**src/rtl/eu_xbuf_mc.sv**
```systemverilog
// Multi-channel read-once operand buffer: fully associative, consumed on lookup hit.
// Define EU_XBUF_MC_BYPASS_EN to let a lookup be served directly by a same-cycle write.
module eu_xbuf_mc #(
    parameter int unsigned NUM_WR_CH   = 2,
    parameter int unsigned NUM_RD_CH   = 2,
    parameter int unsigned NUM_ENTRIES = 8,
    parameter int unsigned ADDR_W      = 8,
    parameter int unsigned DATA_W      = 16,
    localparam int unsigned OCC_W      = $clog2(NUM_ENTRIES) + 1
) (
    input  logic                          clk,
    input  logic                          reset_n,
    input  logic [NUM_WR_CH-1:0]          wr_valid_i,
    input  logic [NUM_WR_CH*ADDR_W-1:0]   wr_addr_i,
    input  logic [NUM_WR_CH*DATA_W-1:0]   wr_data_i,
    output logic [NUM_WR_CH-1:0]          wr_success_o,
    input  logic [NUM_RD_CH-1:0]          rd_valid_i,
    input  logic [NUM_RD_CH*ADDR_W-1:0]   rd_addr_i,
    output logic [NUM_RD_CH*DATA_W-1:0]   rd_data_o,
    output logic [NUM_RD_CH-1:0]          rd_success_o,
    output logic [OCC_W-1:0]              occupancy_o,
    output logic                          full_o
);

    logic [NUM_ENTRIES-1:0] valid_q, valid_d;
    logic [ADDR_W-1:0]      addr_q [NUM_ENTRIES];
    logic [ADDR_W-1:0]      addr_d [NUM_ENTRIES];
    logic [DATA_W-1:0]      data_q [NUM_ENTRIES];
    logic [DATA_W-1:0]      data_d [NUM_ENTRIES];
    logic [OCC_W-1:0]       occ_q, occ_d;

    logic [NUM_RD_CH-1:0]   rd_hit;
    logic [NUM_RD_CH-1:0]   rd_success;
    logic [DATA_W-1:0]      rd_data [NUM_RD_CH];
    logic [NUM_ENTRIES-1:0] consume;

    logic [NUM_WR_CH-1:0]   wr_success;
    logic [NUM_ENTRIES-1:0] wr_en;
    logic [NUM_ENTRIES-1:0] claimed;
    logic [ADDR_W-1:0]      wr_addr_e [NUM_ENTRIES];
    logic [DATA_W-1:0]      wr_data_e [NUM_ENTRIES];
    logic [ADDR_W-1:0]      wa;
    logic [DATA_W-1:0]      wd;
    logic                   dup, present, found, byp;

    // Lookup against stored entries; addresses in storage are unique, so at most one match.
    always_comb begin
        rd_hit     = '0;
        rd_success = '0;
        consume    = '0;
        for (int r = 0; r < NUM_RD_CH; r++) begin
            rd_data[r] = '0;
            for (int e = 0; e < NUM_ENTRIES; e++) begin
                if (valid_q[e] && addr_q[e] == rd_addr_i[r*ADDR_W +: ADDR_W]) begin
                    rd_hit[r]  = 1'b1;
                    rd_data[r] = data_q[e];
                    if (rd_valid_i[r] && reset_n) consume[e] = 1'b1;
                end
            end
            rd_success[r] = rd_valid_i[r] && rd_hit[r] && reset_n;
`ifdef EU_XBUF_MC_BYPASS_EN
            if (rd_valid_i[r] && !rd_hit[r] && reset_n) begin
                for (int w = NUM_WR_CH - 1; w >= 0; w--) begin
                    if (wr_valid_i[w] && wr_addr_i[w*ADDR_W +: ADDR_W] ==
                        rd_addr_i[r*ADDR_W +: ADDR_W]) begin
                        rd_success[r] = 1'b1;
                        rd_data[r]    = wr_data_i[w*DATA_W +: DATA_W];
                    end
                end
            end
`endif
            if (!rd_success[r]) rd_data[r] = '0;
        end
    end

    // Write allocation: in-place overwrite, else lowest free entry not taken by a lower channel.
    always_comb begin
        wr_success = '0;
        wr_en      = '0;
        claimed    = '0;
        wa         = '0;
        wd         = '0;
        dup        = 1'b0;
        present    = 1'b0;
        found      = 1'b0;
        byp        = 1'b0;
        for (int e = 0; e < NUM_ENTRIES; e++) begin
            wr_addr_e[e] = '0;
            wr_data_e[e] = '0;
        end
        for (int w = 0; w < NUM_WR_CH; w++) begin
            wa      = wr_addr_i[w*ADDR_W +: ADDR_W];
            wd      = wr_data_i[w*DATA_W +: DATA_W];
            dup     = 1'b0;
            present = 1'b0;
            found   = 1'b0;
            byp     = 1'b0;
            for (int v = 0; v < NUM_WR_CH; v++) begin
                if (v < w && wr_valid_i[v] && wr_addr_i[v*ADDR_W +: ADDR_W] == wa) dup = 1'b1;
            end
            for (int e = 0; e < NUM_ENTRIES; e++) begin
                if (valid_q[e] && addr_q[e] == wa) present = 1'b1;
            end
`ifdef EU_XBUF_MC_BYPASS_EN
            for (int r = 0; r < NUM_RD_CH; r++) begin
                if (rd_valid_i[r] && !present && rd_addr_i[r*ADDR_W +: ADDR_W] == wa) byp = 1'b1;
            end
`endif
            if (reset_n && wr_valid_i[w] && !dup) begin
                if (byp) begin
                    wr_success[w] = 1'b1;
                end else begin
                    for (int e = 0; e < NUM_ENTRIES; e++) begin
                        if (present ? (valid_q[e] && addr_q[e] == wa)
                                    : (!found && !valid_q[e] && !claimed[e])) begin
                            found         = 1'b1;
                            claimed[e]    = 1'b1;
                            wr_en[e]      = 1'b1;
                            wr_addr_e[e]  = wa;
                            wr_data_e[e]  = wd;
                            wr_success[w] = 1'b1;
                        end
                    end
                end
            end
        end
    end

    // A consumed entry that is overwritten in the same cycle stays valid with the new data.
    always_comb begin
        occ_d = '0;
        for (int e = 0; e < NUM_ENTRIES; e++) begin
            valid_d[e] = (valid_q[e] && !consume[e]) || wr_en[e];
            addr_d[e]  = wr_en[e] ? wr_addr_e[e] : addr_q[e];
            data_d[e]  = wr_en[e] ? wr_data_e[e] : data_q[e];
            occ_d      = occ_d + OCC_W'(valid_d[e]);
        end
    end

    always_ff @(posedge clk) begin
        if (!reset_n) begin
            valid_q <= '0;
            occ_q   <= '0;
        end else begin
            valid_q <= valid_d;
            occ_q   <= occ_d;
        end
        for (int e = 0; e < NUM_ENTRIES; e++) begin
            addr_q[e] <= addr_d[e];
            data_q[e] <= data_d[e];
        end
    end

    for (genvar r = 0; r < NUM_RD_CH; r++) begin : g_rd_out
        assign rd_data_o[r*DATA_W +: DATA_W] = rd_data[r];
    end

    assign rd_success_o = rd_success;
    assign wr_success_o = wr_success;
    assign occupancy_o  = occ_q;
    assign full_o       = (occ_q == OCC_W'(NUM_ENTRIES));

endmodule

```
**config.mk**
```make
export PLATFORM = asap7
export DESIGN_NAME = eu_xbuf_mc
export DESIGN_NICKNAME = d
export VERILOG_FILES = /design/src/rtl/eu_xbuf_mc.sv
export SDC_FILE = /design/constraint.sdc
export NUM_CORES = 1
export LEC_CHECK = 0
export BUFFER_PORTS_ARGS = -buffer_cell BUFx2_ASAP7_75t_R
export CORE_AREA = 1 1 21.6 21.8
export CORNER = TC
export DETAILED_ROUTE_END_ITERATION = 7
export DIE_AREA = 0 0 22.6 22.8
export PLACE_DENSITY_LB_ADDON = 0.1
export SLEW_MARGIN = 10
export SYNTH_ARGS = -nofsm -noshare
export SYNTH_HDL_FRONTEND = slang
export SYNTH_SLANG_ARGS = --single-unit
```
**constraint.sdc**
```tcl
# times in ps, capacitances in fF
create_clock -name clk -period 890 [get_ports clk]
set_input_delay 89 -clock clk [delete_from_list [all_inputs] [get_ports clk]]
set_output_delay 89 -clock clk [all_outputs]
set_load 10 [all_outputs]
```
**asap7_excerpts/config.mk**
```make
# From asap7/config.mk (excerpt)
# A value set with ?= is a default, which the design's own settings replace.
export DONT_USE_CELLS          = *x1p*_ASAP7* *xp*_ASAP7*
export DONT_USE_CELLS          += SDF* ICG*
export PLACE_DENSITY ?= 0.60
export MIN_ROUTING_LAYER       ?= M2
export MIN_CLK_ROUTING_LAYER   ?= M4
export MAX_ROUTING_LAYER       ?= M7
```
**asap7_excerpts/tech.lef**
```lef
# From asap7/lef/asap7_tech_1x_201209.lef (excerpt)
LAYER M2
  TYPE ROUTING ;
  DIRECTION HORIZONTAL ;
  WIDTH 0.018 ;
  PITCH 0.045 0.036 ;
END M2
LAYER M3
  TYPE ROUTING ;
  DIRECTION VERTICAL ;
  PITCH 0.036 ;
  WIDTH 0.018 ;
END M3
LAYER M4
  TYPE ROUTING ;
  DIRECTION HORIZONTAL ;
  PITCH 0.048 ;
  WIDTH 0.024 ;
END M4
LAYER M5
  TYPE ROUTING ;
  DIRECTION VERTICAL ;
  PITCH 0.048 ;
  WIDTH 0.024 ;
END M5
LAYER M6
  TYPE ROUTING ;
  DIRECTION HORIZONTAL ;
  PITCH 0.064 ;
  WIDTH 0.032 ;
END M6
LAYER M7
  TYPE ROUTING ;
  DIRECTION VERTICAL ;
  PITCH 0.064 ;
  WIDTH 0.032 ;
  TYPE ROUTING ;
  DIRECTION VERTICAL ;
END M7
# From asap7/lef/asap7sc7p5t_28_R_1x_220121a.lef (excerpt)
SITE asap7sc7p5t
  CLASS CORE ;
  SIZE 0.054 BY 0.270 ;
END asap7sc7p5t
```
**asap7_excerpts/setRC.tcl**
```tcl
# From asap7/setRC.tcl (excerpt)
# kohm/um and fF/um, for estimates until the routed wires are extracted.
set_layer_rc -layer M2 -resistance 4.62311E-02 -capacitance 1.84542E-01
set_layer_rc -layer M3 -resistance 3.63251E-02 -capacitance 1.53955E-01
set_layer_rc -layer M4 -resistance 2.03083E-02 -capacitance 1.89434E-01
set_layer_rc -layer M5 -resistance 1.93005E-02 -capacitance 1.71593E-01
set_layer_rc -layer M6 -resistance 1.18619E-02 -capacitance 1.76146E-01
set_layer_rc -layer M7 -resistance 1.25311E-02 -capacitance 1.47030E-01
set_wire_rc -signal -resistance 3.23151E-02 -capacitance 1.73323E-01
set_wire_rc -clock -resistance 5.13971E-02 -capacitance 1.44549E-01
```
**asap7_excerpts/cells.lib**
```liberty
/* Excerpt of the cell library that the flow read, with its values unchanged. It holds, for a
   selection of cell families, the type with the most total area after synthesis of the first run.
   Some cells of the worst setup path after layout of the first run are included. Delay tables are
   given for some arcs of that path, cut to the rows and columns near its slews and loads. Of an
   arc's conditions, only those that set its delay on the path are kept. Units and nominal
   conditions, the same in each file, are given once. Everything else is left out. */
/* asap7/lib/NLDM/asap7sc7p5t_AO_RVT_TT_nldm_211120.lib.gz */
library (asap7sc7p5t_AO_RVT_TT_nldm_211120) {
  delay_model : table_lookup;
  capacitive_load_unit (1,ff);
  leakage_power_unit : "1pW";
  time_unit : "1ps";
  voltage_unit : "1V";
  input_threshold_pct_fall : 50;
  input_threshold_pct_rise : 50;
  nom_temperature : 25;
  nom_voltage : 0.7;
  output_threshold_pct_fall : 50;
  output_threshold_pct_rise : 50;
  slew_lower_threshold_pct_fall : 10;
  slew_lower_threshold_pct_rise : 10;
  slew_upper_threshold_pct_fall : 90;
  slew_upper_threshold_pct_rise : 90;
  operating_conditions (PVT_0P7V_25C) {
    process : 1;
    temperature : 25;
    voltage : 0.7;
  }
  cell (AO21x1_ASAP7_75t_R) {
    area : 0.08748;
    leakage_power () {
      value : 121.333;
    }
    pin (Y) {
      direction : output;
      function : "(A1 * A2) + (B)";
      max_capacitance : 46.08;
    }
    pin (A1) {
      direction : input;
      capacitance : 0.556025;
      rise_capacitance : 0.556025;
      fall_capacitance : 0.547479;
    }
    pin (A2) {
      direction : input;
      capacitance : 0.57002;
      rise_capacitance : 0.57002;
      fall_capacitance : 0.56961;
    }
    pin (B) {
      direction : input;
      capacitance : 0.570737;
      rise_capacitance : 0.56451;
      fall_capacitance : 0.570737;
    }
  }
}
/* asap7/lib/NLDM/asap7sc7p5t_INVBUF_RVT_TT_nldm_220122.lib.gz */
library (asap7sc7p5t_INVBUF_RVT_TT_nldm_211120) {
  lu_table_template (delay_template_7x7_x1) {
    variable_1 : input_net_transition;
    variable_2 : total_output_net_capacitance;
  }
  cell (BUFx2_ASAP7_75t_R) {
    area : 0.0729;
    leakage_power () {
      value : 136.426;
    }
    pin (Y) {
      direction : output;
      function : "A";
      max_capacitance : 92.16;
      timing () {
        related_pin : "A";
        timing_sense : positive_unate;
        timing_type : combinational;
        cell_rise (delay_template_7x7_x1) {
          index_1 ("5, 10, 20");
          index_2 ("5.76, 11.52");
          values ( \
            "26.5415, 38.1179", \
            "28.3809, 39.8884", \
            "31.5351, 43.0399" \
          );
        }
      }
    }
    pin (A) {
      direction : input;
      capacitance : 0.534279;
      rise_capacitance : 0.534279;
      fall_capacitance : 0.53423;
    }
  }
  cell (INVx1_ASAP7_75t_R) {
    area : 0.04374;
    pin (Y) {
      direction : output;
      function : "!A";
      max_capacitance : 46.08;
      timing () {
        related_pin : "A";
        timing_sense : negative_unate;
        timing_type : combinational;
        cell_rise (delay_template_7x7_x1) {
          index_1 ("80, 160");
          index_2 ("1.44, 2.88, 5.76, 11.52");
          values ( \
            "28.1233, 38.7407, 54.3196, 77.9532", \
            "38.3047, 53.061, 74.7708, 106.1" \
          );
        }
      }
    }
    pin (A) {
      direction : input;
      capacitance : 0.619928;
      rise_capacitance : 0.619928;
      fall_capacitance : 0.619647;
    }
  }
}
/* asap7/lib/NLDM/asap7sc7p5t_OA_RVT_TT_nldm_211120.lib.gz */
library (asap7sc7p5t_OA_RVT_TT_nldm_211120) {
  lu_table_template (delay_template_7x7_x1) {
    variable_1 : input_net_transition;
    variable_2 : total_output_net_capacitance;
  }
  cell (OA211x2_ASAP7_75t_R) {
    area : 0.11664;
    pin (Y) {
      direction : output;
      function : "(A1 * B * C) + (A2 * B * C)";
      max_capacitance : 92.16;
      timing () {
        related_pin : "B";
        timing_sense : positive_unate;
        timing_type : combinational;
        when : "(A1 * !A2 * C)";
        cell_rise (delay_template_7x7_x1) {
          index_1 ("40, 80, 160");
          index_2 ("1.44, 2.88");
          values ( \
            "35.2752, 39.3389", \
            "41.9264, 46.1961", \
            "51.2386, 55.7007" \
          );
        }
      }
    }
    pin (A1) {
      direction : input;
      capacitance : 0.488092;
      rise_capacitance : 0.483123;
      fall_capacitance : 0.488092;
    }
    pin (A2) {
      direction : input;
      capacitance : 0.516908;
      rise_capacitance : 0.516651;
      fall_capacitance : 0.516908;
    }
    pin (B) {
      direction : input;
      capacitance : 0.393812;
      rise_capacitance : 0.393812;
      fall_capacitance : 0.387549;
    }
    pin (C) {
      direction : input;
      capacitance : 0.404454;
      rise_capacitance : 0.404454;
      fall_capacitance : 0.395856;
    }
  }
}
/* asap7/lib/NLDM/asap7sc7p5t_SEQ_RVT_TT_nldm_220123.lib */
library (asap7sc7p5t_SEQ_RVT_TT_nldm_220123) {
  cell (DFFHQNx1_ASAP7_75t_R) {
    area : 0.2916;
    leakage_power () {
      value : 229.737;
    }
    pin (QN) {
      direction : output;
      function : "IQN";
      max_capacitance : 46.08;
    }
    pin (CLK) {
      direction : input;
      capacitance : 0.474736;
      rise_capacitance : 0.474467;
      fall_capacitance : 0.474736;
    }
    pin (D) {
      direction : input;
      capacitance : 0.558822;
      rise_capacitance : 0.558822;
      fall_capacitance : 0.555706;
    }
    ff (IQN,IQNN) {
      clocked_on : "CLK";
      next_state : "!D";
    }
  }
}
/* asap7/lib/NLDM/asap7sc7p5t_SIMPLE_RVT_TT_nldm_211120.lib.gz */
library (asap7sc7p5t_SIMPLE_RVT_TT_nldm_211120) {
  lu_table_template (delay_template_7x7_x1) {
    variable_1 : input_net_transition;
    variable_2 : total_output_net_capacitance;
  }
  cell (NAND2x1_ASAP7_75t_R) {
    area : 0.08748;
    pin (Y) {
      direction : output;
      function : "(!A) + (!B)";
      max_capacitance : 46.08;
      timing () {
        related_pin : "B";
        timing_sense : negative_unate;
        timing_type : combinational;
        cell_fall (delay_template_7x7_x1) {
          index_1 ("10, 20");
          index_2 ("5.76, 11.52, 23.04");
          values ( \
            "22.6994, 39.1016, 72.107", \
            "25.9856, 42.3784, 75.3163" \
          );
        }
      }
    }
    pin (A) {
      direction : input;
      capacitance : 0.990183;
      rise_capacitance : 0.990183;
      fall_capacitance : 0.953971;
    }
    pin (B) {
      direction : input;
      capacitance : 0.990331;
      rise_capacitance : 0.988843;
      fall_capacitance : 0.990331;
    }
  }
  cell (OR4x1_ASAP7_75t_R) {
    area : 0.10206;
    pin (Y) {
      direction : output;
      function : "(A) + (B) + (C) + (D)";
      max_capacitance : 46.08;
      timing () {
        related_pin : "D";
        timing_sense : positive_unate;
        timing_type : combinational;
        cell_fall (delay_template_7x7_x1) {
          index_1 ("10, 20");
          index_2 ("0.72, 1.44");
          values ( \
            "37.6846, 41.7428", \
            "39.549, 43.6281" \
          );
        }
      }
    }
    pin (A) {
      direction : input;
      capacitance : 0.596175;
      rise_capacitance : 0.596175;
      fall_capacitance : 0.592498;
    }
    pin (B) {
      direction : input;
      capacitance : 0.551855;
      rise_capacitance : 0.541074;
      fall_capacitance : 0.551855;
    }
    pin (C) {
      direction : input;
      capacitance : 0.547777;
      rise_capacitance : 0.537029;
      fall_capacitance : 0.547777;
    }
    pin (D) {
      direction : input;
      capacitance : 0.567232;
      rise_capacitance : 0.554792;
      fall_capacitance : 0.567232;
    }
  }
  cell (XNOR2x2_ASAP7_75t_R) {
    area : 0.16038;
    leakage_power () {
      value : 236.537;
    }
    pin (Y) {
      direction : output;
      function : "(A * B) + (!A * !B)";
      max_capacitance : 92.16;
    }
    pin (A) {
      direction : input;
      capacitance : 0.972655;
      rise_capacitance : 0.968393;
      fall_capacitance : 0.972655;
    }
    pin (B) {
      direction : input;
      capacitance : 0.940348;
      rise_capacitance : 0.940348;
      fall_capacitance : 0.83577;
    }
  }
}
```
======== Word level (Yosys, flattened, before mapping) ========
Memories as Yosys holds them, arrays and structs flattened.
Cells that the tools add are included.
Widths: inputs -> output; s select.
storage, ports and cells
  memories ................................ 2
  word-level logic and storage cells ...... 369
  bits in read-only memories .............. 0
  input bits .............................. 70
  latch bits .............................. 0
  memory bits (writable) .................. 192
  bits in registers ....................... 12
cells by class
  reductions and logical operators ........ 119
  equality and inequality tests ........... 34
  divide/modulo/power cells ............... 0
  $mul .................................... 0
  muxes and demuxes ....................... 205
  order comparisons ....................... 0
  shift operators ......................... 0
  add/subtract/negate cells ............... 7
  bitwise gates (word level) .............. 0
memory list
  name    words  bits a word  read ports  clocked after memory_dff  wr ports  RTL line  RTL
  data_q  8      16           8           0                         8         28        logic [DATA_W-1:0] data_q [NUM_ENTRIES];
  addr_q  8      8            8           0                         8         26        logic [ADDR_W-1:0] addr_q [NUM_ENTRIES];
operators by type and width
  operator            count
  $mux 16             42
  $eq 8x8->1          33
  $mux 128            2
  $mux 8              26
  $mux 1              133
  $mux 64             2
  $logic_and 1x1->1   72
  $logic_not 1->1     39
  $add 4x1->4         4
  $logic_or 1x1->1    8
  $add 3x1->4         1
  $eq 4x4->1 const B  1
  $add 2x1->3         1
  $add 1x1->2         1

======== Logic depth before layout (Yosys ltp) ========
Gate-level depths: netlist of the first run.
An unclocked memory read counts as a cell.
  depth after elaboration ................. 104
  mapped depth ............................ 21
  gate-level depth less buffers ........... 18

======== Worst setup path before layout of the first run ========
No wires, ideal clock.
  path type ............................... input-to-reg
  start ................................... input wr_addr_i[0]
  end ..................................... register occ_q[1], in the netlist occupancy_o[1]
  arrival ................................. 734.6 ps
  stages on the path ...................... 21
  library setup time ...................... 19.9 ps
  buffers on the path ..................... 3
  data required time ...................... 870.1 ps
  slack ................................... 135.5 ps
  cell sequence ........................... BUFx6f > BUFx4f > XOR2x2 > NAND2x1 > NOR3x1 > OR4x1 > OA31x2 > OA21x2 > OA21x2 > OR2x2 > BUFx2 > AO21x1 > FAx1 > INVx1 > FAx1 > INVx1 > FAx1 > XNOR2x2 > XNOR2x2 > AND4x1 > AO21x1
RTL lines
  item                           RTL line  RTL
  start: declaration             14        input logic [NUM_WR_CH*ADDR_W-1:0] wr_addr_i,
  $eq 8x8->1                     102, 114
  $logic_and 1x1->1              102, 114
  $mux 1 (8 in series)           102       if (valid_q[e] && addr_q[e] == wa) present = 1'b1;
  $mux 1 (2 in series)           114       if (present ? (valid_q[e] && addr_q[e] == wa)
  $mux 8                         109       if (reset_n && wr_valid_i[w] && !dup) begin
  $logic_not 1->1                115       : (!found && !valid_q[e] && !claimed[e])) begin
  $logic_and 1x1->1              115
  $mux 1 (2 in series)           114
  $mux 8 (*)                     109
  $logic_or 1x1->1 (*)           133       valid_d[e] = (valid_q[e] && !consume[e]) || wr_en[e];
  named net valid_d[0]           25        logic [NUM_ENTRIES-1:0] valid_q, valid_d;
  $add 1x1->2 (*)                136       occ_d = occ_d + OCC_W'(valid_d[e]);
  $add 2x1->3 (*)                136
  $add 3x1->4 (*)                136
  $add 4x1->4 (*) (4 in series)  136
  end signal: assignment         143       occ_q <= '0;
  end signal: assignment         146       occ_q <= occ_d;
  end: declaration               30        logic [OCC_W-1:0] occ_q, occ_d;
Mark *: on every way through the listed nets, which the timed path passes. The rest lies on a longest branch. The select of a mux whose other input is x is not followed.
A chain may end at the register's enable or synchronous reset.

======== The excerpt's cells in the synthesized netlist of the first run ========
cells by type
  cell              count  area (sq um)
  DFFHQNx1          204    59.486
  XNOR2x2           161    25.821
  BUFx2             193    14.070
  AO21x1            153    13.384
  OA211x2           77     8.981
  INVx1             203    8.879
  OR4x1             87     8.879
  NAND2x1           57     4.986
  other types (40)  1019   118.754
  total             2154   263.242

======== Slew, load and delay along the final worst setup path of the first run ========
Extracted parasitics: loads include the wires, and delays are computed at the effective capacitance, not at the whole load.
launch
  path type ............................... reg-to-output
  launch clock arrival .................... 105.9 ps
arc by arc
  cell      arc        edge in and out  wire delay to the input (ps)  input transition (ps)  output load (fF)  cell delay (ps)  arrival at the output (ps)
  DFFHQNx1  CLK to QN  rise to rise     0.0                           16.0                   6.83              80.6             186.5
  XNOR2x2   A to Y     rise to fall     0.8                           72.0                   0.68              46.5             233.8
  OR4x1     D to Y     fall to fall     0.1                           10.3                   0.67              37.4             271.3
  OR5x1     A to Y     fall to fall     0.1                           13.4                   20.01             101.4            372.7
  NAND2x1   A to Y     fall to rise     12.1                          164.7                  0.90              42.8             427.6
  BUFx3     A to Y     rise to rise     0.1                           42.7                   12.86             40.9             468.6
  OR4x1     C to Y     rise to rise     0.9                           45.2                   1.23              26.9             496.5
  NAND2x1   B to Y     rise to fall     0.1                           16.3                   19.21             58.6             555.2
  INVx1     A to Y     fall to rise     6.9                           134.1                  4.42              58.6             620.7
  OA211x2   B to Y     rise to rise     0.4                           73.5                   0.81              39.0             660.1
  BUFx2     A to Y     rise to rise     0.1                           12.6                   10.13             37.4             697.6
at the end point
  arrival ................................. 698.5 ps
  data required time ...................... 801.0 ps
  slack ................................... 102.5 ps

==> results of run 1 <==
-- worst paths after layout --
kind	slack, ps	from	to
max reg2reg	121	addr_q[0][20]	occupancy_o[1]
min reg2reg	70	data_q[0][31]	data_q[0][31]
max	102	addr_q[1][23]	rd_data_o[31]
min	23	wr_data_i[12]	data_q[0][12]
-- synth_stat cells, drive strengths merged (4+ instances only) --
library cell,count
BUF,233
AO221,66
OR5,16
OR3,127
NOR2,79
NAND2,57
AO21,154
AO22,29
OA21,91
AND2,117
XOR2,56
AOI211,11
XNOR2,187
AOI221,4
OAI21,33
AOI21,25
OA22,8
AND4,24
OA31,4
AO32,73
NOR3,16
DFFHQN,204
OA211,77
OR2,49
OAI22,21
AND3,30
AO222,47
NAND3,8
INV,203
OR4,89
-- power breakdown --
group / switching, mW / internal, mW / total (mW)
clock network: 0.113 / 0.160 / 0.273
logic: 0.165 / 0.237 / 0.402
registers: 0.105 / 0.405 / 0.511
-- cells by family after synthesis --
| logic type | Yosys count |
|---|---|
| compound gates | 652 |
| xor+xnor | 243 |
| fa+ha+maj | 4 |
| buf+inv | 436 |
| flops | 204 |
| simple gates | 615 |
-- sequential cells by signal (all words and copies together) (netlist names) --
register,flops
addr_q,64
data_q,128
occupancy_o,4
valid_q,8
-- cells in the final DEF (no fill, tap or decap), types with 4 or more instances in the layout --
master and instances:
OAI22x1 21, NOR3x1 16, OAI21x1 33, NOR2x1 79, DFFHQNx1 204, OA211x2 77, AO221x1 66, OR5x1 16
OR4x1 87, AO21x1 153, XNOR2x2 161, OA21x2 91, XNOR2x1 26, BUFx2 118, BUFx8 24, INVx1 203
AND4x1 24, OR2x2 49, BUFx3 32, AO32x1 73, XOR2x2 56, AND3x1 30, OA31x2 4, AOI221x1 4
OR3x1 126, BUFx4f 6, BUFx10 5, NAND2x1 57, NAND3x1 8, AOI21x1 25, OA22x2 8, AO22x1 29
AOI211x1 11, AND2x2 117, AO222x2 47
-- through the flow --
| stage | instance area [µm²] | util (%) | hold WS [ps] | cells | total power, mW |
|---|---|---|---|---|---|
| 2_1_floorplan | 263 | - | 67.1 | 2154 | 0.871 |
| 3_3_place_gp | 260 | 61.6 | 68.5 | 2216 | 0.909 |
| 3_5_place_dp | 260 | 61.6 | 69.3 | 2218 | 0.914 |
| 4_1_cts | 268 | 63.5 | 19.1 | 2267 | 1.18 |
| 5_1_grt | 268 | 63.5 | 15.8 | 2267 | 1.21 |
| 6_report | 268 | 63.5 | 22.9 | 2267 | 1.19 |
-- cell type report --
cell class	instances	area, µm²
Tap cell	152	4.43
Clock buffer	47	7.48
Inverter	203	8.88
Fill cell	2311	154
Timing Repair Buffer	145	11.3
Multi-Input combinational cell	1514	176
Clock inverter	2	0.190
Sequential cell	204	59.5
-- layer usage --
metal,up-vias,global-route usage [%]
M1,7590,-
M2,11900,39.5
M3,2323,40.3
M4,311,3.96
M5,6,4.65
M6,2,0
M7,-,0.140
==> flow_metrics.tcl, run 1 <==
set metrics [dict create \
    final_antenna_net_count 0 \
    wirelength_m2_mm 2.45 \
    cts_buffer_depth 3 \
    yosys_register_bits 204 \
    slew_viol_final 0 \
    path_clk_slew_ps 16 \
    io_pins 111 \
    final_nets 2168 \
    dieArea_um2 515 \
    grt_pass1_wl_mm 11.6 \
    wire_per_inst_um 3.65 \
    grt_pass1_vias 19000 \
    synth_nets 2227 \
    synth-xor-area-share_pct 14.9 \
    maxCapViolCount 0 \
    synth_simple_gate_area_share_pct 22.0 \
    status "finished clean" \
    ys.flop_type "DFFHQNx1" \
    postSynthAreaPerCell_um2 0.122 \
    ff2ff_path_depth 18 \
    area_growth_pct 1.77 \
    grt_setup_unrepaired "false" \
    routed-wl-m4_mm 1.22 \
    viasPerCell 9.78 \
    finalHoldViolCount 0 \
    synth_cell_types 48 \
    dp_hpwl_mm 5.65 \
    ir_drop_mv 1.69 \
    netlist_instances 2154 \
    place_congestion 0.638 \
    setup_viol 0 \
    drt_first_pass_iters 5 \
    start_kind "register" \
    die_w_um 22.6 \
    clkLatencyLatePin_ps 107 \
    cts_max_level 1 \
    required_ps 801 \
    fin_crit_ps 788 \
    clock_skew_ps 8.41 \
    hold_class "input pin to register" \
    synth_compound_area_share_pct 29.7 \
    drt_iter0_drc 739 \
    ys_async_sr_fraction_pct 0 \
    ys_seq_area_share_pct 22.6 \
    path_buf_inv 3 \
    fp.dieH_um 22.8 \
    synth_top_area_cell "DFFHQNx1" \
    powerDensity_nw_per_um2 4430 \
    p_leak_nw 248 \
    arrival_ps 699 \
    postCtsHoldBufs 0 \
    cts.sinks 204 \
    place_ws_ps 67.3 \
    cts_tree "built" \
    synthAdderAreaFrac_pct 0.282 \
    drive_gt1_share_pct 38.5 \
    root_buffer "BUFx4" \
    crit_cells 10 \
    hold_depth 2 \
    yosys.area.top_type_share_pct 22.6 \
    synth.area.top_cells "DFFHQNx1, XNOR2x2, BUFx2" \
    yosys_warnings 1 \
    mappedNetlistArea_um2 263 \
    start_util_pct 62.4 \
    crit_type "register to output pin" \
    final.setup.worst_slack_ps 102 \
    crit_path_max_fanout 18 \
    top_layer "M7" \
    io_buffers 110 \
    slew_headroom_pct 28.4 \
    grt.overflow.total 0 \
    max_freq_mhz 1270 \
    crit_chain "XNOR2x2 > OR4x1 > OR5x1 > NAND2x1 > BUFx3 > OR4x1 > NAND2x1 > INVx1 > OA211x2 > BUFx2" \
    setup-tns-final_ps 0 \
    cp_top_family "simple AND/OR/NAND/NOR gates" \
    tightest_slew_ps 229 \
    placeableCoreArea_um2 422 \
    cts_resized 0 \
    wl_mm 8.29 \
    grt.total_usage_pct 18.4 \
    end_kind "output pin" \
    max_stage_delay_ps 101 \
    antenna_cells 0 \
    drc 0 \
    critPathSlowestCell "OR5x1" \
    fin_crit_sh_pct 88.5 \
    placementRows 76 \
    grt_max_degree 91 \
    vias 22200 \
    dr_wl_m3_mm 4.25 \
    synth_comb_area_leader "compound AO/OA/AOI/OAI gates" \
    cts_setup_buffers 0 \
    numCtsBuffers 27 \
]
(Power assumes the default switching activity.)
==> run 2: changes to the inputs <==
CELL_PAD_IN_SITES_DETAIL_PLACEMENT = 1   (was default)
CELL_PAD_IN_SITES_GLOBAL_PLACEMENT = 1   (was default)
CORE_AREA = 1 1 24.1 24.3   (was 1 1 21.6 21.8)
DIE_AREA = 0 0 25.1 25.3   (was 0 0 22.6 22.8)
==> run 2 against run 1 <==
Compared with the run above:
- via count grew 0.95%
- core utilization shrank 13 points
- count of clock-buffer cells in the layout decreased by 24
- cell count increased by 0.22%
- final area fell by 0.11%
- sequential power about the same
- register-to-register slack better by 7 ps
- critical path type unchanged
==> flow_metrics.tcl, run 2 (synthesized netlist as in run 1, its figures left out) <==
set metrics [dict create \
    status "finished clean" \
    setup_viol 0 \
    intPower_uw 773 \
    io_buffers 110 \
    top_regs "data_q: 128 flops, addr_q: 64 flops, valid_q: 8 flops" \
    antenna_cells 0 \
    cts_buffer_depth 3 \
    drt_first_pass_iters 6 \
    grt.overflow.total 0 \
    fp.dieH_um 25.3 \
    path_clk_slew_ps 17 \
    setup-tns-final_ps 0 \
    ir_drop_mv 1.55 \
    wl_mm 9.19 \
    end_kind "output pin" \
    place_congestion 0.629 \
    hp-start "wr_data_i[0]" \
    cts.sinks 204 \
    dp_hpwl_mm 6.36 \
    regMostFlops "data_q" \
    maxCapViolCount 0 \
    power_frac_comb_pct 35.1 \
    start_kind "register" \
    grt_setup_unrepaired "false" \
    dieArea_um2 635 \
    layout_commonest_cell "DFFHQNx1" \
    cts_resized 0 \
    clockPowerShare_pct 21.0 \
    clkLatencyLatePin_ps 88 \
    tightest_slew_ps 240 \
    io_pins 111 \
    crit_path_max_fanout 23 \
    drc 0 \
    p_sw_uw 383 \
    max_stage_delay_ps 89 \
    timing.rr.start "addr_q[0][20]" \
    max_freq_mhz 1270 \
    whs_ps 42.5 \
    numCtsBuffers 15 \
    wire_per_inst_um 4.05 \
    final_antenna_net_count 0 \
    viasPerCell 9.85 \
    area_growth_pct 1.65 \
    final_nets 2165 \
    p_leak_nw 248 \
    placementRows 86 \
    placeableCoreArea_um2 535 \
    cts_tree "built" \
    die_w_um 25.1 \
    slew_viol_final 0 \
    grt_pass1_vias 19900 \
    switching_share_pct 33.2 \
    final.setup.worst_slack_ps 99.9 \
    arrival_ps 701 \
    postCtsHoldBufs 0 \
    critPathLaunch "valid_q[2]" \
    powerDensity_nw_per_um2 4320 \
    required_ps 801 \
    grt_max_degree 70 \
    start_util_pct 49.2 \
    cts_max_level 1 \
    place_ws_ps 64.1 \
    fin_crit_sh_pct 88.8 \
    cts_setup_buffers 0 \
    slew_headroom_pct 25.0 \
    root_buffer "BUFx8" \
    clock_skew_ps 8.75 \
    layout_common_cells "DFFHQNx1, INVx1, XNOR2x2" \
    fin_crit_ps 790 \
    drive_gt1_share_pct 38.1 \
    grt.total_usage_pct 16.7 \
    grt_pass1_wl_mm 12.9 \
    drt_iter0_drc 605 \
    vias 22400 \
    crit_chain "INVx1 > OA21x2 > OA21x2 > AND4x1 > OR4x1 > NAND2x1 > INVx1 > OA211x2 > BUFx2" \
    finalHoldViolCount 0 \
    largest_reg_flops 128 \
    critPathSlowestCell "DFFHQNx1" \
    crit_type "register to output pin" \
    pwr-share-seq_pct 43.9 \
    hold_class "input pin to register" \
]
run 2: cell types whose count changed in the layout (fill, tap and decap cells not counted), sizes merged:
cell  delta
BUF     -15
run 2: power by group through the flow:
stage | clock (mW) | sequential, mW | combinational (mW)
2_1_floorplan | 0 | 0.467 | 0.404
3_3_place_gp | 0 | 0.518 | 0.395
3_5_place_dp | 0 | 0.520 | 0.401
4_1_cts | 0.242 | 0.511 | 0.403
5_1_grt | 0.250 | 0.513 | 0.419
6_report | 0.243 | 0.508 | 0.405
run 2: critical path: cells and delay by family, from the launching register on:
kind	cells	cell delay [ps]
and+or+nand+nor	3	221
AOI/OAI and AO/OA	3	112
DFF	1	89
buffers and inverters	3	159
run 2: path summary, 6_finish.rpt:
kind                                       end  depth (start not counted)  slack (ps)
worst max-delay path             rd_data_o[31]                          9         100
worst max register to register  occupancy_o[1]                         18         128
worst min-delay path              data_q[0][0]                          2          43
worst min register to register   data_q[0][32]                          2          70
run 2: layer usage:
layer / wire [µm] / GRT usage (%) / up-vias
M2: 3150 / 36.1 / 12700
M7: 16 / 0.106 / -
M1: - / - / 7573
M6: 0 / 0 / 8
M3: 4700 / 36.9 / 1870
M5: 382 / 4.53 / 8
M4: 946 / 3.04 / 257
run 2: stage by stage:
step	instances	cell area (µm²)	power [mW]	utilization, %
2_1_floorplan	2154	263	0.871	-
3_3_place_gp	2244	261	0.913	48.8
3_5_place_dp	2246	262	0.921	48.8
4_1_cts	2271	267	1.16	49.9
5_1_grt	2272	268	1.18	50.0
6_report	2272	268	1.16	50.0
run 2: cell type report:
class | instances | area [µm²]
timing repair buffer | 154 | 12.2
inverter | 203 | 8.88
sequential | 204 | 59.5
multi-input combinational | 1514 | 176
fill | 3605 | 268
tap | 172 | 5.02
clock inverter | 2 | 0.248
clock buffer | 23 | 5.63
